--- src/rtl/ifmap_batch_ctrl_if.sv ---
// Shared layer-type encoding and the loader/NOC handshake bundle of the
// ifmap batch controller.
package ifmap_batch_pkg;
  typedef enum logic [1:0] {
    LAYER1 = 2'd0,
    LAYER2 = 2'd1,
    LAYER3 = 2'd2
  } layer_type_e;
endpackage

interface ifmap_batch_if #(
  parameter int NUM_SLOTS = 2,
  parameter int BIDX_W    = 4
);
  localparam int SLOT_W = $clog2(NUM_SLOTS);

  // Loader side: one request in flight, completed by a load_done pulse.
  logic              load_req;
  logic [SLOT_W-1:0] load_slot;
  logic [BIDX_W-1:0] load_bidx;
  logic              load_done;
  // NOC / PE-array side: slot presentation and retirement.
  logic              free_ifmap_buffer;
  logic              batch_valid;
  logic [SLOT_W-1:0] rd_slot;

  // The controller.
  modport master (
    output load_req, load_slot, load_bidx, batch_valid, rd_slot,
    input  load_done, free_ifmap_buffer
  );

  // The loader and NOC environment.
  modport slave (
    input  load_req, load_slot, load_bidx, batch_valid, rd_slot,
    output load_done, free_ifmap_buffer
  );
endinterface

--- src/rtl/ifmap_batch_ctrl.sv ---
// Producer-side controller for the ifmap buffer ring: issues one batch load
// at a time into the next free slot, presents the oldest filled slot to the
// PE array, retires it on free_ifmap_buffer and pulses layer_done once every
// batch of the layer has been loaded and freed.
module ifmap_batch_ctrl
  import ifmap_batch_pkg::*;
#(
  parameter int NUM_SLOTS  = 2,
  parameter int L1_BATCHES = 8,
  parameter int L2_BATCHES = 1,
  parameter int L3_BATCHES = 1,
  parameter int BIDX_W     = 4
) (
  input  logic                 clk,
  input  logic                 rst_n,
  input  logic                 start,
  input  layer_type_e          layer_type_in,
  ifmap_batch_if.master        bus,
  output logic                 layer_done,
  output logic                 err_underflow
);

  localparam int SLOT_W = $clog2(NUM_SLOTS);

  typedef enum logic [1:0] {
    S_IDLE,
    S_RUN,
    S_DONE
  } state_e;

  state_e                 state_q, state_d;
  logic [NUM_SLOTS-1:0]   full_q, full_d;
  logic [SLOT_W-1:0]      wr_ptr_q, wr_ptr_d;
  logic [SLOT_W-1:0]      rd_ptr_q, rd_ptr_d;
  logic [BIDX_W-1:0]      fetched_q, fetched_d;
  logic [BIDX_W-1:0]      freed_q, freed_d;
  logic [BIDX_W-1:0]      total_q, total_d;
  logic                   outstanding_q, outstanding_d;
  logic [SLOT_W-1:0]      load_slot_q, load_slot_d;
  logic [BIDX_W-1:0]      load_bidx_q, load_bidx_d;
  logic                   batch_valid_q, batch_valid_d;
  logic                   layer_done_q, layer_done_d;
  logic                   err_q, err_d;

  logic accept_done;
  logic free_ok;
  logic free_bad;

  function automatic logic [BIDX_W-1:0] batch_count(input layer_type_e t);
    case (t)
      LAYER2:  batch_count = BIDX_W'(L2_BATCHES);
      LAYER3:  batch_count = BIDX_W'(L3_BATCHES);
      default: batch_count = BIDX_W'(L1_BATCHES);
    endcase
  endfunction

  // Next-state, ring bookkeeping and next values of every registered output.
  always_comb begin
    // NOTE: every variable gets its hold value first so no path can leave it
    // unassigned, which is what would otherwise infer a latch.
    state_d       = state_q;
    full_d        = full_q;
    wr_ptr_d      = wr_ptr_q;
    rd_ptr_d      = rd_ptr_q;
    fetched_d     = fetched_q;
    freed_d       = freed_q;
    total_d       = total_q;
    outstanding_d = outstanding_q;
    load_slot_d   = load_slot_q;
    load_bidx_d   = load_bidx_q;
    err_d         = err_q;
    layer_done_d  = 1'b0;

    accept_done = outstanding_q && bus.load_done;
    free_ok     = bus.free_ifmap_buffer && (state_q == S_RUN) && full_q[rd_ptr_q];
    free_bad    = bus.free_ifmap_buffer && !free_ok;

    if (start) begin
      // A new layer wins over everything else, including a same-cycle load_done.
      state_d       = S_RUN;
      full_d        = '0;
      wr_ptr_d      = '0;
      rd_ptr_d      = '0;
      fetched_d     = '0;
      freed_d       = '0;
      err_d         = 1'b0;
      total_d       = batch_count(layer_type_in);
      outstanding_d = (total_d != '0);
      load_slot_d   = '0;
      load_bidx_d   = '0;
    end else begin
      // Load completion and free target different slots, so both apply.
      if (accept_done) begin
        full_d[wr_ptr_q] = 1'b1;
        wr_ptr_d         = wr_ptr_q + 1'b1;
        fetched_d        = fetched_q + 1'b1;
        outstanding_d    = 1'b0;
      end
      if (free_ok) begin
        full_d[rd_ptr_q] = 1'b0;
        rd_ptr_d         = rd_ptr_q + 1'b1;
        freed_d          = freed_q + 1'b1;
      end
      if (free_bad) begin
        err_d = 1'b1;
      end

      case (state_q)
        S_RUN: begin
          if (free_ok && (freed_d == total_q)) begin
            state_d      = S_DONE;
            layer_done_d = 1'b1;
          end else if (!outstanding_q && !full_q[wr_ptr_q] && (fetched_q < total_q)) begin
            outstanding_d = 1'b1;
            load_slot_d   = wr_ptr_q;
            load_bidx_d   = fetched_q;
          end
        end
        S_DONE:  state_d = S_IDLE;
        default: state_d = state_q;
      endcase
    end

    batch_valid_d = full_d[rd_ptr_d];
  end

  // State and output registers with asynchronous active-low reset.
  always_ff @(posedge clk or negedge rst_n) begin
    if (!rst_n) begin
      state_q       <= S_IDLE;
      full_q        <= '0;
      wr_ptr_q      <= '0;
      rd_ptr_q      <= '0;
      fetched_q     <= '0;
      freed_q       <= '0;
      total_q       <= '0;
      outstanding_q <= 1'b0;
      load_slot_q   <= '0;
      load_bidx_q   <= '0;
      batch_valid_q <= 1'b0;
      layer_done_q  <= 1'b0;
      err_q         <= 1'b0;
    end else begin
      // NOTE: non-blocking assignments so every register samples the
      // pre-edge values, independent of statement order.
      state_q       <= state_d;
      full_q        <= full_d;
      wr_ptr_q      <= wr_ptr_d;
      rd_ptr_q      <= rd_ptr_d;
      fetched_q     <= fetched_d;
      freed_q       <= freed_d;
      total_q       <= total_d;
      outstanding_q <= outstanding_d;
      load_slot_q   <= load_slot_d;
      load_bidx_q   <= load_bidx_d;
      batch_valid_q <= batch_valid_d;
      layer_done_q  <= layer_done_d;
      err_q         <= err_d;
    end
  end

  assign bus.load_req    = outstanding_q;
  assign bus.load_slot   = load_slot_q;
  assign bus.load_bidx   = load_bidx_q;
  assign bus.batch_valid = batch_valid_q;
  assign bus.rd_slot     = rd_ptr_q;
  assign layer_done      = layer_done_q;
  assign err_underflow   = err_q;

endmodule

--- src/flat_wrapper.sv ---
// flat-port wrapper written by rule: the top's interface ports become plain ports
module ifmap_batch_ctrl_flat import ifmap_batch_pkg::*;
#(
  parameter int NUM_SLOTS  = 2,
  parameter int L1_BATCHES = 8,
  parameter int L2_BATCHES = 1,
  parameter int L3_BATCHES = 1,
  parameter int BIDX_W     = 4
)
  (clk, rst_n, start, layer_type_in, layer_done, err_underflow, bus_load_req, bus_load_slot, bus_load_bidx, bus_batch_valid, bus_rd_slot, bus_load_done, bus_free_ifmap_buffer);
  ifmap_batch_if #(.NUM_SLOTS(NUM_SLOTS), .BIDX_W(BIDX_W)) bus_i ();
  input  logic clk;
  input  logic rst_n;
  input  logic start;
  input  layer_type_e layer_type_in;
  output logic layer_done;
  output logic err_underflow;
  output wire logic [$bits(bus_i.load_req)-1:0] bus_load_req;
  output wire logic [$bits(bus_i.load_slot)-1:0] bus_load_slot;
  output wire logic [$bits(bus_i.load_bidx)-1:0] bus_load_bidx;
  output wire logic [$bits(bus_i.batch_valid)-1:0] bus_batch_valid;
  output wire logic [$bits(bus_i.rd_slot)-1:0] bus_rd_slot;
  input wire logic [$bits(bus_i.load_done)-1:0] bus_load_done;
  input wire logic [$bits(bus_i.free_ifmap_buffer)-1:0] bus_free_ifmap_buffer;
  assign bus_load_req = bus_i.load_req;
  assign bus_load_slot = bus_i.load_slot;
  assign bus_load_bidx = bus_i.load_bidx;
  assign bus_batch_valid = bus_i.batch_valid;
  assign bus_rd_slot = bus_i.rd_slot;
  assign bus_i.load_done = bus_load_done;
  assign bus_i.free_ifmap_buffer = bus_free_ifmap_buffer;
  ifmap_batch_ctrl #(.NUM_SLOTS(NUM_SLOTS), .L1_BATCHES(L1_BATCHES), .L2_BATCHES(L2_BATCHES), .L3_BATCHES(L3_BATCHES), .BIDX_W(BIDX_W)) u_core (.clk(clk), .rst_n(rst_n), .start(start), .layer_type_in(layer_type_in), .bus(bus_i), .layer_done(layer_done), .err_underflow(err_underflow));
endmodule
--- config.mk ---
export PLATFORM = ihp-sg13g2
export DESIGN_NAME = ifmap_batch_ctrl_flat
export DESIGN_NICKNAME = d
export VERILOG_FILES = /design/src/rtl/ifmap_batch_ctrl_if.sv /design/src/rtl/ifmap_batch_ctrl.sv /design/src/flat_wrapper.sv
export SDC_FILE = /design/constraint.sdc
export NUM_CORES = 1
export LEC_CHECK = 0
export ABC_AREA = 1
export BUFFER_PORTS_ARGS = -buffer_cell sg13g2_buf_4
export CAP_MARGIN = 20
export CORE_UTILIZATION = 50
export DETAILED_ROUTE_END_ITERATION = 7
export GPL_ROUTABILITY_DRIVEN = 0
export PLACE_DENSITY_LB_ADDON = 0.2
export SLEW_MARGIN = 20
export SYNTH_ARGS = -nofsm -noshare
export SYNTH_HDL_FRONTEND = slang
export SYNTH_SLANG_ARGS = --single-unit
--- constraint.sdc ---
create_clock -name clk -period 1.2 [get_ports clk]
set_input_delay 0.12 -clock clk [delete_from_list [all_inputs] [get_ports clk]]
set_output_delay 0.12 -clock clk [all_outputs]
set_load 0.05 [all_outputs]
Yosys cells after proc, flatten, opt, wreduce, memory -nomap -nowiden
Cells that the tools add are included.
{"block": "totals", "mem_count": 0, "word_cells": 100, "latchBits": 0, "in_bits": 7, "ram_bits": 0, "register_bits": 27, "output_inout_bits": 10, "romBits": 0}
{"block": "classes", "eq_ne": 7, "n_div": 0, "muxes": 46, "n_reduce_logical": 21, "multipliers": 0, "addsub": 4, "bitwise": 3, "shift": 0, "n_lt_le_gt_ge": 6}
{"operator": "4-bit two-way mux", "count": 11}
{"operator": "1-bit two-way mux", "count": 26}
{"operator": "2-bit two-way mux", "count": 6}
{"operator": "1-bit logical AND", "count": 9}
{"operator": "4-bit by 1-bit adder with 4-bit output, second input constant", "count": 2}
{"operator": "2-bit nonzero test", "count": 4}
{"operator": "1-bit by 2-bit less-than comparator with 1-bit output, second input constant", "count": 3}
{"operator": "2-bit by 1-bit == test with 1-bit output, second input constant", "count": 2}
{"operator": "2-bit == test, second input constant", "count": 2}
{"operator": "4-bit == test", "count": 1}
{"operator": "4-bit less-than comparator", "count": 1}
{"operator": "2-bit one-hot mux with 2 select lines", "count": 1}
{"operator": "4-bit nonzero test", "count": 1}
{"operator": "1-bit logical NOT", "count": 3}
{"operator": "3-bit != test, second input constant", "count": 1}
{"operator": "3-bit AND reduction", "count": 1}
{"operator": "3-bit nonzero test", "count": 1}
{"operator": "1-bit adder, second input constant", "count": 2}
{"operator": "2-bit AND", "count": 1}
{"operator": "1-bit demux with 1-bit select", "count": 2}
{"operator": "1-bit >= comparator, second input constant", "count": 2}
{"operator": "2-bit != test, second input constant", "count": 1}
{"operator": "2-bit NOT", "count": 1}
{"operator": "2-bit bitwise OR", "count": 1}
{"operator": "other kinds (2)", "count": 2}

Depth between registers and ports, before layout
Gate-level depths: netlist of the first run.
{"block": "depth", "word_depth": 12, "mapped_depth": 14, "depth_no_buf": 14}

Worst setup path before layout of the first run
Ideal clock, no wire load.
{"block": "synth_timing", "kind": "register -> register", "start": "reg u_core.rd_ptr_q, in the netlist u_core.bus.rd_slot", "end": "reg u_core.load_bidx_q[0], in the netlist u_core.bus.load_bidx[0]", "synth_period_minus_slack_ps": 1443, "setup_time_ps": 119, "arrival_time_ps": 1325, "slack_ps": -243, "stages_incl_launch_ff": 14, "required_ps": 1081, "path_buffers": 0, "path_cell_list": "dfrbpq_1 -> inv_1 -> nand4_1 -> nand2_2 -> nand2_2 -> nor2_2 -> nand3_1 -> nand2_2 -> nand2_2 -> nand2_2 -> nand3_1 -> nand2_2 -> nand2_1 -> nand2_1"}
{"block": "synth_via", "elab_chain_len": 9}
{"item": "from (decl)", "line": "ifmap_batch_ctrl.sv:34", "text": "logic [SLOT_W-1:0] rd_ptr_q, rd_ptr_d;"}
{"item": "from (signal assigned)", "line": "ifmap_batch_ctrl.sv:149", "text": "rd_ptr_q <= rd_ptr_d;"}
{"item": "1-bit two-way mux (implied by the code) * (2 in a row)", "line": "ifmap_batch_ctrl.sv:75", "text": "free_ok = bus.free_ifmap_buffer && (state_q == S_RUN) && full_q[rd_ptr_q];"}
{"item": "1-bit logical AND *", "line": "ifmap_batch_ctrl.sv:75"}
{"item": "4-bit two-way mux", "line": "ifmap_batch_ctrl.sv:99", "text": "if (free_ok) begin"}
{"item": "4-bit two-way mux", "line": "ifmap_batch_ctrl.sv:78", "text": "if (start) begin"}
{"item": "4-bit == test", "line": "ifmap_batch_ctrl.sv:110", "text": "if (free_ok && (freed_d == total_q)) begin"}
{"item": "1-bit logical AND *", "line": "ifmap_batch_ctrl.sv:110"}
{"item": "2-bit != test (no line) *"}
{"item": "3-bit AND reduction (no line) *"}
{"item": "to (signal assigned)", "line": "ifmap_batch_ctrl.sv:155", "text": "load_bidx_q <= load_bidx_d;"}
{"item": "to (decl)", "line": "ifmap_batch_ctrl.sv:40", "text": "logic [BIDX_W-1:0] load_bidx_q, load_bidx_d;"}
Every way passes the cells marked *; elsewhere a longest branch is shown, timed or not. The select of a mux whose other input is x is not followed.
A chain may end at the register's enable or synchronous reset.

Final worst setup path of the first run
{"block": "layout_timing", "start": "reg u_core.state_q[0]", "end": "reg u_core.freed_q[0]"}
{"block": "layout_via", "elab_chain_len": 6}
{"item": "from (decl)", "line": "ifmap_batch_ctrl.sv:31", "text": "state_e state_q, state_d;"}
{"item": "from (signal assigned)", "line": "ifmap_batch_ctrl.sv:146", "text": "state_q <= state_d;"}
{"item": "2-bit by 1-bit == test with 1-bit output", "line": "ifmap_batch_ctrl.sv:75"}
{"item": "1-bit logical AND (2 in a row)", "line": "ifmap_batch_ctrl.sv:75"}
{"item": "4-bit two-way mux", "line": "ifmap_batch_ctrl.sv:99"}
{"item": "4-bit two-way mux (2 in a row)", "line": "ifmap_batch_ctrl.sv:78"}
{"item": "via u_core.freed_d[0]", "line": "ifmap_batch_ctrl.sv:36", "text": "logic [BIDX_W-1:0] freed_q, freed_d;"}
{"item": "to (signal assigned)", "line": "ifmap_batch_ctrl.sv:151", "text": "freed_q <= freed_d;"}
{"item": "to (decl)", "line": "ifmap_batch_ctrl.sv:36"}
The timed path passes the listed nets, and every way through them passes these cells. The select of a mux whose other input is x is not followed.

==> impl_metrics.env, run 1 <==
export IMPL_power_clock_fraction_pct=14.3
export IMPL_drc_errors=0
export IMPL_grt_max_degree=9
export IMPL_crit_top_cell="buf_1"
export IMPL_fin_util_pct=66.6
export IMPL_antenna_found_initial=0
export IMPL_start_kind="flop"
export IMPL_start_util_pct=51.5
export IMPL_max_freq_mhz=646
export IMPL_r2r_start="u_core.state_q[0]$_DFFE_PN0P_"
export IMPL_wl_um=3870
export IMPL_ff2ff_path_depth=17
export IMPL_critPathSlowestCell="dfrbpq_2"
export IMPL_clk_pin_slew_ns=0.07
export IMPL_cp_data_arrival_time_ns=1.65
export IMPL_gr_total_overflow=0
export IMPL_clock_latency_ns=0.20
export IMPL_path_delay_family="buffers and inverters"
export IMPL_yosys_area_top_type="dfrbpq_1"
export IMPL_setup_viol=10
export IMPL_finalClockSkew_ns=0.00284
export IMPL_netlist_instances=134
export IMPL_violations="negative setup slack"
export IMPL_path_max_fanout=3
export IMPL_timing_rr_end="u_core.freed_q[0]$_DFF_PN0_"
export IMPL_stdcell_count=199
export IMPL_rows=17
export IMPL_io_pins=17
export IMPL_drt_initial_drc_count=65
export IMPL_area_delta_synth_final_pct=29.3
export IMPL_ys_seq_area_share_pct=56.7
export IMPL_grt_total_usage_pct=5.59
export IMPL_internal_power_uw=1430
export IMPL_fin_nets=205
export IMPL_pre_cts_ws_ns=-0.215
export IMPL_regArea_um2=1230
export IMPL_p_leak_uw=0.106
export IMPL_rsz0062_at_grt="yes"
export IMPL_syn_area_um2=2160
export IMPL_fin_ws_ns=-0.347
export IMPL_dr_pass1_iters=4
export IMPL_wire_per_inst_um=19.4
export IMPL_nWellTaps=0
export IMPL_fp_coreArea_um2=4190
export IMPL_irDropWorstVdd_mv=4.01
export IMPL_drv_slew=0
export IMPL_cpPeakStageDelay_ns=0.21
export IMPL_sequentialPowerShare_pct=69.0
export IMPL_layout_drive_gt1_share_pct=23.1
export IMPL_io_buffers=16
export IMPL_crit_type="flop to flop"
export IMPL_routed_via_density=5.55
export IMPL_place_hpwl_um=2790
export IMPL_cp_required_ns=1.30
export IMPL_max_slew_worst_pin_slew_ns=0.225
export IMPL_syn_nets=141
export IMPL_drv_fanout=0
export IMPL_dr_total_vias=1104
export IMPL_p_comb_share_pct=16.7
export IMPL_crit_start="u_core.state_q[0]$_DFFE_PN0P_"
export IMPL_p_per_area_nw_per_um2=654
export IMPL_end_kind="flop"
export IMPL_finalCritPeriodShare_pct=129
export IMPL_fill_cells=198
export IMPL_yosysTopAreaCellShare_pct=56.7
export IMPL_multi_input_area_um2=851
export IMPL_cp_num_cells=17
export IMPL_hold_viol_final=0
export IMPL_cts_sinks=25
export IMPL_critPathBufInv=12
export IMPL_relSlewSlack_pct=91.0
export IMPL_cts_root_buf="buf_2"
export IMPL_die_y_um=101
export IMPL_ys_seq_elements=25
export IMPL_finalCriticalPeriod_ns=1.55
export IMPL_endpoint="u_core.freed_q[0]$_DFF_PN0_"
export IMPL_p_switching_uw=394
export IMPL_htree_levels=2
export IMPL_status="finished with violations"
export IMPL_grt_pass1_wl_um=5990
export IMPL_netSwitchingFraction_pct=21.5
export IMPL_die_w_um=101
export IMPL_synth_distinct_cells=22
export IMPL_drv_cap=0
export IMPL_n_antenna_cell=0
export IMPL_synth_area_per_cell_um2=16.1
export IMPL_cts_tree="built"
export IMPL_yosys_warnings=1
export IMPL_whs_ns=0.0667
export IMPL_cts_made_buffers=5
export IMPL_die_area_um2=10100
export IMPL_clk_path_buf_depth=2
export IMPL_synth_area_leaders="dfrbpq_1 57%, nand2_1 7.4%, nor2_1 4.7%, nand3_1 4.6%, a21oi_1 4.2%"
export IMPL_cts_hold_buf=0
export IMPL_cp_cell_sequence="inv_4, nor3_2, nand2b_2, nand2_2, nand2_2, buf_1, buf_1, buf_1, buf_1, buf_1, buf_1, buf_1, buf_1, buf_1, buf_1, buf_1, nor2b_1"
export IMPL_antenna_left=0
export IMPL_place_inst=171
export IMPL_r2r_setup_slack_ns=-0.35
export IMPL_hold_class="input pin to flop"
export IMPL_grt_pass1_vias=1061
layer usage:
metal / GRT usage [%] / vias up / wire length (µm)
Metal4: 0 / 0 / 165
Metal3: 8.97 / 27 / 1590
Metal1: - / 587 / -
Metal5: 0 / - / 0
Metal2: 14.0 / 490 / 2110
kinds of logic (layout without fill, tap and decap cells):
logic type	after synthesis	in the layout	share of synthesized area, %
xor gates and xnor gates	4	4	2.69
DFF	25	25	56.7
buffers and inverters	18	83	4.95
and+or+nand+nor	66	66	26.3
muxes	1	1	0.840
AOI/OAI and AO/OA	20	20	8.56
sequential cells by signal (all words and copies together), names as in the netlist, 2 cells and up:
| signal | count |
|---|---|
| u_core.fetched_q | 4 |
| u_core.freed_q | 4 |
| u_core.state_q | 2 |
| u_core.total_q | 2 |
| u_core.bus.load_bidx | 4 |
| u_core.full_q | 2 |
how the worst min path moves through the flow:
stage                                        startpoint  cells after the start                             endpoint
finish                                    bus_load_done                      2        u_core.bus.load_req$_DFF_PN0_
global placement    u_core.bus.load_bidx[3]$_DFFE_PN0P_                      2  u_core.bus.load_bidx[3]$_DFFE_PN0P_
floorplan                                 bus_load_done                      1        u_core.bus.load_req$_DFF_PN0_
global route                              bus_load_done                      2        u_core.bus.load_req$_DFF_PN0_
CTS                                       bus_load_done                      2        u_core.bus.load_req$_DFF_PN0_
detailed placement                        bus_load_done                      2        u_core.bus.load_req$_DFF_PN0_
synthesized netlist by cell type (all sizes together):
| master | number |
|---|---|
| xnor2 | 2 |
| nand2b | 1 |
| dfrbpq | 25 |
| nor2b | 3 |
| and2 | 1 |
| inv | 17 |
| o21ai | 8 |
| xor2 | 2 |
| a22oi | 2 |
| mux2 | 1 |
| nand3 | 11 |
| nor2 | 16 |
| nand4 | 4 |
| buf | 1 |
| nand2 | 28 |
| a21oi | 10 |
| nor3 | 2 |
final cells by class:
cell class                      instances  share of cell area [%]
Clock buffer                            5                    1.62
Clock inverter                          3                   0.584
Inverter                               17                    3.70
Multi-Input combinational cell         91                    30.5
Sequential cell                        25                    44.0
Timing Repair Buffer                   58                    19.6
cells in the final DEF (no fill, tap or decap), types with 3 or more instances in the layout:
cell	n
o21ai_1	8
dfrbpq_2	3
nand2_2	9
nand3_1	11
buf_4	17
inv_1	16
nor2b_1	3
buf_2	7
nor2_1	14
nand4_1	4
a21oi_1	8
nand2_1	19
buf_1	39
dfrbpq_1	22
inv_2	3
per-stage QoR:
stage	total power, µW	area [µm²]	setup TNS (ns)
after floorplan	1460	2170	-1.01
after CTS	1830	2690	-1.53
after detailed placement	1580	2560	-1.54
after global placement	1570	2560	-0.562
final	1830	2790	-2.41
after global routing	1900	2790	-3.62
power by group through the flow:
stage	Combinational, µW	Sequential (µW)	Clock, µW
finish	305	1260	262
global route	337	1270	299
CTS	301	1260	271
detailed placement	292	1280	0
global placement	289	1280	0
floorplan	122	1340	0
what timing repair did:
item                                    in CTS  in global routing
endpoints found under the setup margin       9                  9
setup buffers                                8                 14
pin swaps                                    4                  3
gates resized for setup                      4                  3
Note: power is estimated with default switching activity, not from simulation.
==> run 2, diff against run 1 <==
Clock period 1.2 ns to 1.8 ns, I/O delays scaled along.
==> run 2 against run 1 <==
  * The flow now finishes without violations
  * Design area is 11% lower
  * Combinational power is 41% lower
  * Power is 35% lower
  * Hold slack better by 0.058 ns
  * Global-route usage is 0.24 points lower
  * Register-to-register slack better by 0.57 ns
  * Clock power is 34% lower
  * Sequential power is 33% lower
==> impl_metrics.env, run 2 (same netlist as run 1, synthesis figures left out) <==
export IMPL_sequentialPowerShare_pct=70.4
export IMPL_cp_data_arrival_time_ns=1.66
export IMPL_hold_class="input pin to flop"
export IMPL_hold_viol_final=0
export IMPL_internal_power_uw=942
export IMPL_wire_per_inst_um=20.6
export IMPL_clk_path_buf_depth=2
export IMPL_grt_total_usage_pct=5.35
export IMPL_grt_pass1_vias=1002
export IMPL_grt_pass1_wl_um=5780
export IMPL_place_hpwl_um=2620
export IMPL_max_slew_worst_pin_slew_ns=0.251
export IMPL_pre_cts_ws_ns=0.258
export IMPL_layout_commonest_cell="dfrbpq_1"
export IMPL_layout_drive_gt1_share_pct=20.4
export IMPL_stdcell_count=162
export IMPL_area_delta_synth_final_pct=14.9
export IMPL_start_util_pct=51.5
export IMPL_drv_cap=0
export IMPL_finalClockSkew_ns=0.00340
export IMPL_ff2ff_path_depth=14
export IMPL_cpPeakStageDelay_ns=0.23
export IMPL_finalCriticalPeriod_ns=1.57
export IMPL_io_pins=17
export IMPL_die_area_um2=10100
export IMPL_grt_max_degree=9
export IMPL_rsz0062_at_grt="no"
export IMPL_max_freq_mhz=636
export IMPL_setup_tns_ns=0
export IMPL_htree_levels=2
export IMPL_setup_viol=0
export IMPL_path_max_fanout=7
export IMPL_cts_hold_buf=0
export IMPL_cts_tree="built"
export IMPL_r2r_setup_slack_ns=0.23
export IMPL_status="finished clean"
export IMPL_wl_um=3340
export IMPL_finalCritPeriodShare_pct=87.4
export IMPL_antenna_left=0
export IMPL_p_leak_uw=0.116
export IMPL_netSwitchingFraction_pct=21.2
export IMPL_relSlewSlack_pct=90.0
export IMPL_dr_pass1_iters=4
export IMPL_cts_root_buf="buf_2"
export IMPL_n_antenna_cell=0
export IMPL_worst_hold_path_endpoint="u_core.bus.load_req$_DFF_PN0_"
export IMPL_drv_fanout=0
export IMPL_antenna_found_initial=0
export IMPL_end_kind="flop"
export IMPL_path_delay_family="simple AND/OR/NAND/NOR gates"
export IMPL_p_per_area_nw_per_um2=481
export IMPL_critPathSlowestCell="nand3_1"
export IMPL_drt_initial_drc_count=59
export IMPL_timing_rr_end="u_core.bus.load_bidx[2]$_DFFE_PN0P_"
export IMPL_clk_pin_slew_ns=0.07
export IMPL_drv_slew=0
export IMPL_cts_setup_buffers=0
export IMPL_dr_total_vias=934
export IMPL_io_buffers=16
export IMPL_critPathBufInv=1
export IMPL_fin_nets=168
export IMPL_irDropWorstVdd_mv=4.84
export IMPL_place_inst=154
export IMPL_fp_coreArea_um2=4190
export IMPL_nWellTaps=0
export IMPL_start_kind="flop"
export IMPL_r2r_start="u_core.state_q[0]$_DFFE_PN0P_"
export IMPL_p_switching_uw=253
export IMPL_p_comb_share_pct=15.1
export IMPL_crit_top_cell="nand2_2"
export IMPL_drc_errors=0
export IMPL_crit_type="flop to flop"
export IMPL_die_y_um=101
export IMPL_clock_latency_ns=0.20
export IMPL_fin_ws_ns=0.228
export IMPL_cts_resized=0
export IMPL_worstHoldPathCells=2
export IMPL_cts_made_buffers=5
export IMPL_cp_required_ns=1.88
export IMPL_die_w_um=101
export IMPL_routed_via_density=5.77
export IMPL_rows=17
export IMPL_cp_cell_sequence="inv_4, nor2_2, nand4_1, nand2_2, nand2_2, nor2_2, nand3_1, nand2_2, nand2_2, nand2_2, nand3_1, nand2_2, nand2_1, nand2_1"
export IMPL_power_clock_fraction_pct=14.5
export IMPL_cts_sinks=25
export IMPL_final_cell_mix="25 x dfrbpq_1, 22 x nand2_1, 18 x inv_1"
export IMPL_gr_total_overflow=0
export IMPL_hp_start="bus_load_done"
==> run 2: cell count changes in the layout (fill, tap and decap cells not counted), sizes merged <==
| cell | delta |
|---|---|
| buf | -37 |
==> run 2: power by group through the flow <==
stage | registers, µW | logic (µW) | clock network (µW)
after detailed placement | 857 | 183 | 0
final | 841 | 181 | 173
after global routing | 844 | 203 | 202
after floorplan | 889 | 81.1 | 0
after global placement | 856 | 180 | 0
after CTS | 841 | 184 | 178
==> run 2: worst max path at each step <==
stage | slack (ns) | start | cells past startpoint | to
after floorplan | 0.36 | u_core.bus.rd_slot$_DFF_PN0_ | 13 | u_core.bus.load_bidx[0]$_DFFE_PN0P_
after global placement | 0.33 | bus_free_ifmap_buffer | 15 | u_core.bus.load_bidx[3]$_DFFE_PN0P_
after detailed placement | 0.26 | bus_free_ifmap_buffer | 15 | u_core.bus.load_slot$_DFFE_PN0P_
after CTS | 0.22 | u_core.state_q[0]$_DFFE_PN0P_ | 14 | u_core.bus.load_bidx[2]$_DFFE_PN0P_
after global routing | 0.03 | u_core.state_q[0]$_DFFE_PN0P_ | 14 | u_core.bus.load_slot$_DFFE_PN0P_
final | 0.23 | u_core.state_q[0]$_DFFE_PN0P_ | 14 | u_core.bus.load_bidx[2]$_DFFE_PN0P_
==> run 2: routing by layer <==
layer / track usage (%) / wire, µm
Metal3: 8.37 / 1420
Metal2: 13.7 / 1870
Metal4: 0 / 52
Metal5: 0 / 0
==> run 2: layout make-up <==
class	instances	area (µm²)
repair buffers	21	269
fillers	246	1710
clock inverters	3	16.3
flip-flops and latches	25	1220
inverters	17	99.8
multi-input cells	91	829
clock buffers	5	45.4
==> run 2: worst register-to-register path, stage delays in order, from the launching register on <==
cell and delay [ns]:
dfrbpq_1 0.22, inv_4 0.05, nor2_2 0.05, nand4_1 0.16, nand2_2 0.10, nand2_2 0.08
nor2_2 0.08, nand3_1 0.12, nand2_2 0.06, nand2_2 0.05, nand2_2 0.04, nand3_1 0.23
nand2_2 0.12, nand2_1 0.07, nand2_1 0.04
==> run 2: through the flow <==
stage	cell area (µm²)	util (%)	hold slack (ns)	total power, µW
global placement	2420	57.7	0.286	1040
detailed placement	2420	57.7	0.285	1040
finish	2480	59.2	0.125	1200
CTS	2480	59.2	0.115	1200
global route	2480	59.2	0.105	1250
floorplan	2160	-	0.254	970
==> run 3, diff against run 2 <==
Settings changed: ABC_CLOCK_PERIOD_IN_PS set to 1950.
Clock period 1.8 ns to 1.95 ns, I/O delays scaled along.
==> run 3 against run 2 <==
  * Power decreased by 7.4%
  * Highest routed layer unchanged
  * Largest power group unchanged
  * Worst setup slack improved by 0.17 ns
  * Design area unchanged
  * Clock power decreased by 6%
  * Cell count unchanged
  * Critical path type unchanged
  * Global-route usage decreased by 0.086 points
==> impl_metrics.env, run 3 (same netlist as run 1, synthesis figures left out) <==
export IMPL_status="finished clean"
export IMPL_finalCritPeriodShare_pct=79.7
export IMPL_antenna_found_initial=0
export IMPL_nWellTaps=0
export IMPL_fin_nets=168
export IMPL_cpPeakStageDelay_ns=0.24
export IMPL_p_leak_uw=0.119
export IMPL_cts_setup_buffers=0
export IMPL_grt_pass1_vias=950
export IMPL_cts_made_buffers=5
export IMPL_place_hpwl_um=2570
export IMPL_clk_pin_slew_ns=0.07
export IMPL_n_antenna_cell=0
export IMPL_cts_tree="built"
export IMPL_crit_top_cell="nand2_2"
export IMPL_cts_hold_buf=0
export IMPL_critPathBufInv=0
export IMPL_clock_latency_ns=0.20
export IMPL_hp_start="bus_load_done"
export IMPL_cp_data_arrival_time_ns=1.64
export IMPL_grt_total_usage_pct=5.27
export IMPL_die_y_um=101
export IMPL_drv_fanout=0
export IMPL_gr_total_overflow=0
export IMPL_cp_cell_sequence="nor2_2, nand4_1, nand2_2, nand2_2, nor2_2, nand3_1, nand2_2, nand2_2, nand2_2, nand3_1, nand2_2, nand2_1, nand2_1"
export IMPL_setup_viol=0
export IMPL_relSlewSlack_pct=89.8
export IMPL_layout_drive_gt1_share_pct=20.4
export IMPL_layout_commonest_cell="dfrbpq_1"
export IMPL_end_kind="flop"
export IMPL_irDropWorstVdd_mv=2.50
export IMPL_drt_initial_drc_count=60
export IMPL_hold_viol_final=0
export IMPL_clk_path_buf_depth=2
export IMPL_drc_errors=0
export IMPL_cts_resized=0
export IMPL_io_buffers=16
export IMPL_max_freq_mhz=643
export IMPL_cts_sinks=25
export IMPL_crit_type="flop to flop"
export IMPL_die_area_um2=10100
export IMPL_path_delay_family="simple AND/OR/NAND/NOR gates"
export IMPL_max_slew_worst_pin_slew_ns=0.257
export IMPL_setup_tns_ns=0
export IMPL_r2r_start="u_core.state_q[1]$_DFFE_PN0P_"
export IMPL_die_w_um=101
export IMPL_rows=17
export IMPL_finalCriticalPeriod_ns=1.55
export IMPL_drv_slew=0
export IMPL_grt_max_degree=9
export IMPL_cp_required_ns=2.03
export IMPL_start_kind="flop"
export IMPL_drv_cap=0
export IMPL_start_util_pct=51.5
export IMPL_rsz0062_at_grt="no"
export IMPL_routed_via_density=6.04
export IMPL_htree_levels=2
export IMPL_path_max_fanout=7
export IMPL_p_per_area_nw_per_um2=446
export IMPL_placed_cell_area_um2=2420
export IMPL_finalClockSkew_ns=0.00927
export IMPL_dr_pass1_iters=4
export IMPL_fp_coreArea_um2=4190
export IMPL_grt_pass1_wl_um=5630
export IMPL_r2r_setup_slack_ns=0.40
export IMPL_cts_root_buf="buf_2"
export IMPL_area_delta_synth_final_pct=14.9
export IMPL_critPathSlowestCell="dfrbpq_1"
export IMPL_hold_class="input pin to flop"
export IMPL_dr_total_vias=979
export IMPL_wire_per_inst_um=20.9
export IMPL_crit_start="u_core.state_q[1]$_DFFE_PN0P_"
export IMPL_final_cell_mix="25 x dfrbpq_1, 22 x nand2_1, 18 x inv_1"
export IMPL_final_area_um2=2480
export IMPL_wl_um=3380
export IMPL_antenna_left=0
export IMPL_io_pins=17
run 3: area by class of cell:
class | count | area, µm²
clock buffer | 5 | 45.4
clock inverter | 3 | 16.3
fill | 231 | 1710
inverter | 17 | 99.8
multi-input combinational | 91 | 829
sequential | 25 | 1220
timing repair buffer | 21 | 269
run 3: worst reg2reg max path, delay by kind of cell, from the launching register on:
| family | cells | stage delay [ns] |
|---|---|---|
| simple gates | 13 | 1.24 |
| flops | 1 | 0.24 |
run 3: report_power, final:
part           total, µW  switching (µW)  internal [µW]
clock                163             106           56.2
combinational        168             106           62.0
sequential           777            25.3            751
run 3: path summary, 6_finish.rpt:
kind | endpoint | depth (start not counted)
max | u_core.bus.load_slot$_DFFE_PN0P_ | 13
min | u_core.bus.load_req$_DFF_PN0_ | 2
max reg2reg | u_core.bus.load_slot$_DFFE_PN0P_ | 13
min reg2reg | u_core.bus.load_bidx[0]$_DFFE_PN0P_ | 2
max in group asynchronous | u_core.freed_q[2]$_DFF_PN0_ | 3
min in group asynchronous | u_core.fetched_q[0]$_DFFE_PN0P_ | 1
run 3: per-stage QoR:
stage | hold slack (ns) | utilization [%] | cells | setup slack (ns) | total power [µW]
2_1_floorplan | 0.269 | - | 134 | 0.507 | 895
3_3_place_gp | 0.285 | 57.7 | 154 | 0.469 | 957
3_5_place_dp | 0.284 | 57.7 | 154 | 0.405 | 959
4_1_cts | 0.131 | 59.2 | 162 | 0.406 | 1110
5_1_grt | 0.113 | 59.2 | 162 | 0.166 | 1150
6_report | 0.140 | 59.2 | 162 | 0.396 | 1110
run 3: metal layers:
layer / vias up / track usage [%] / wire length (µm)
Metal1: 508 / - / -
Metal2: 446 / 14.0 / 1890
Metal3: 25 / 7.85 / 1440
Metal4: 0 / 0 / 62
Metal5: - / 0 / 0
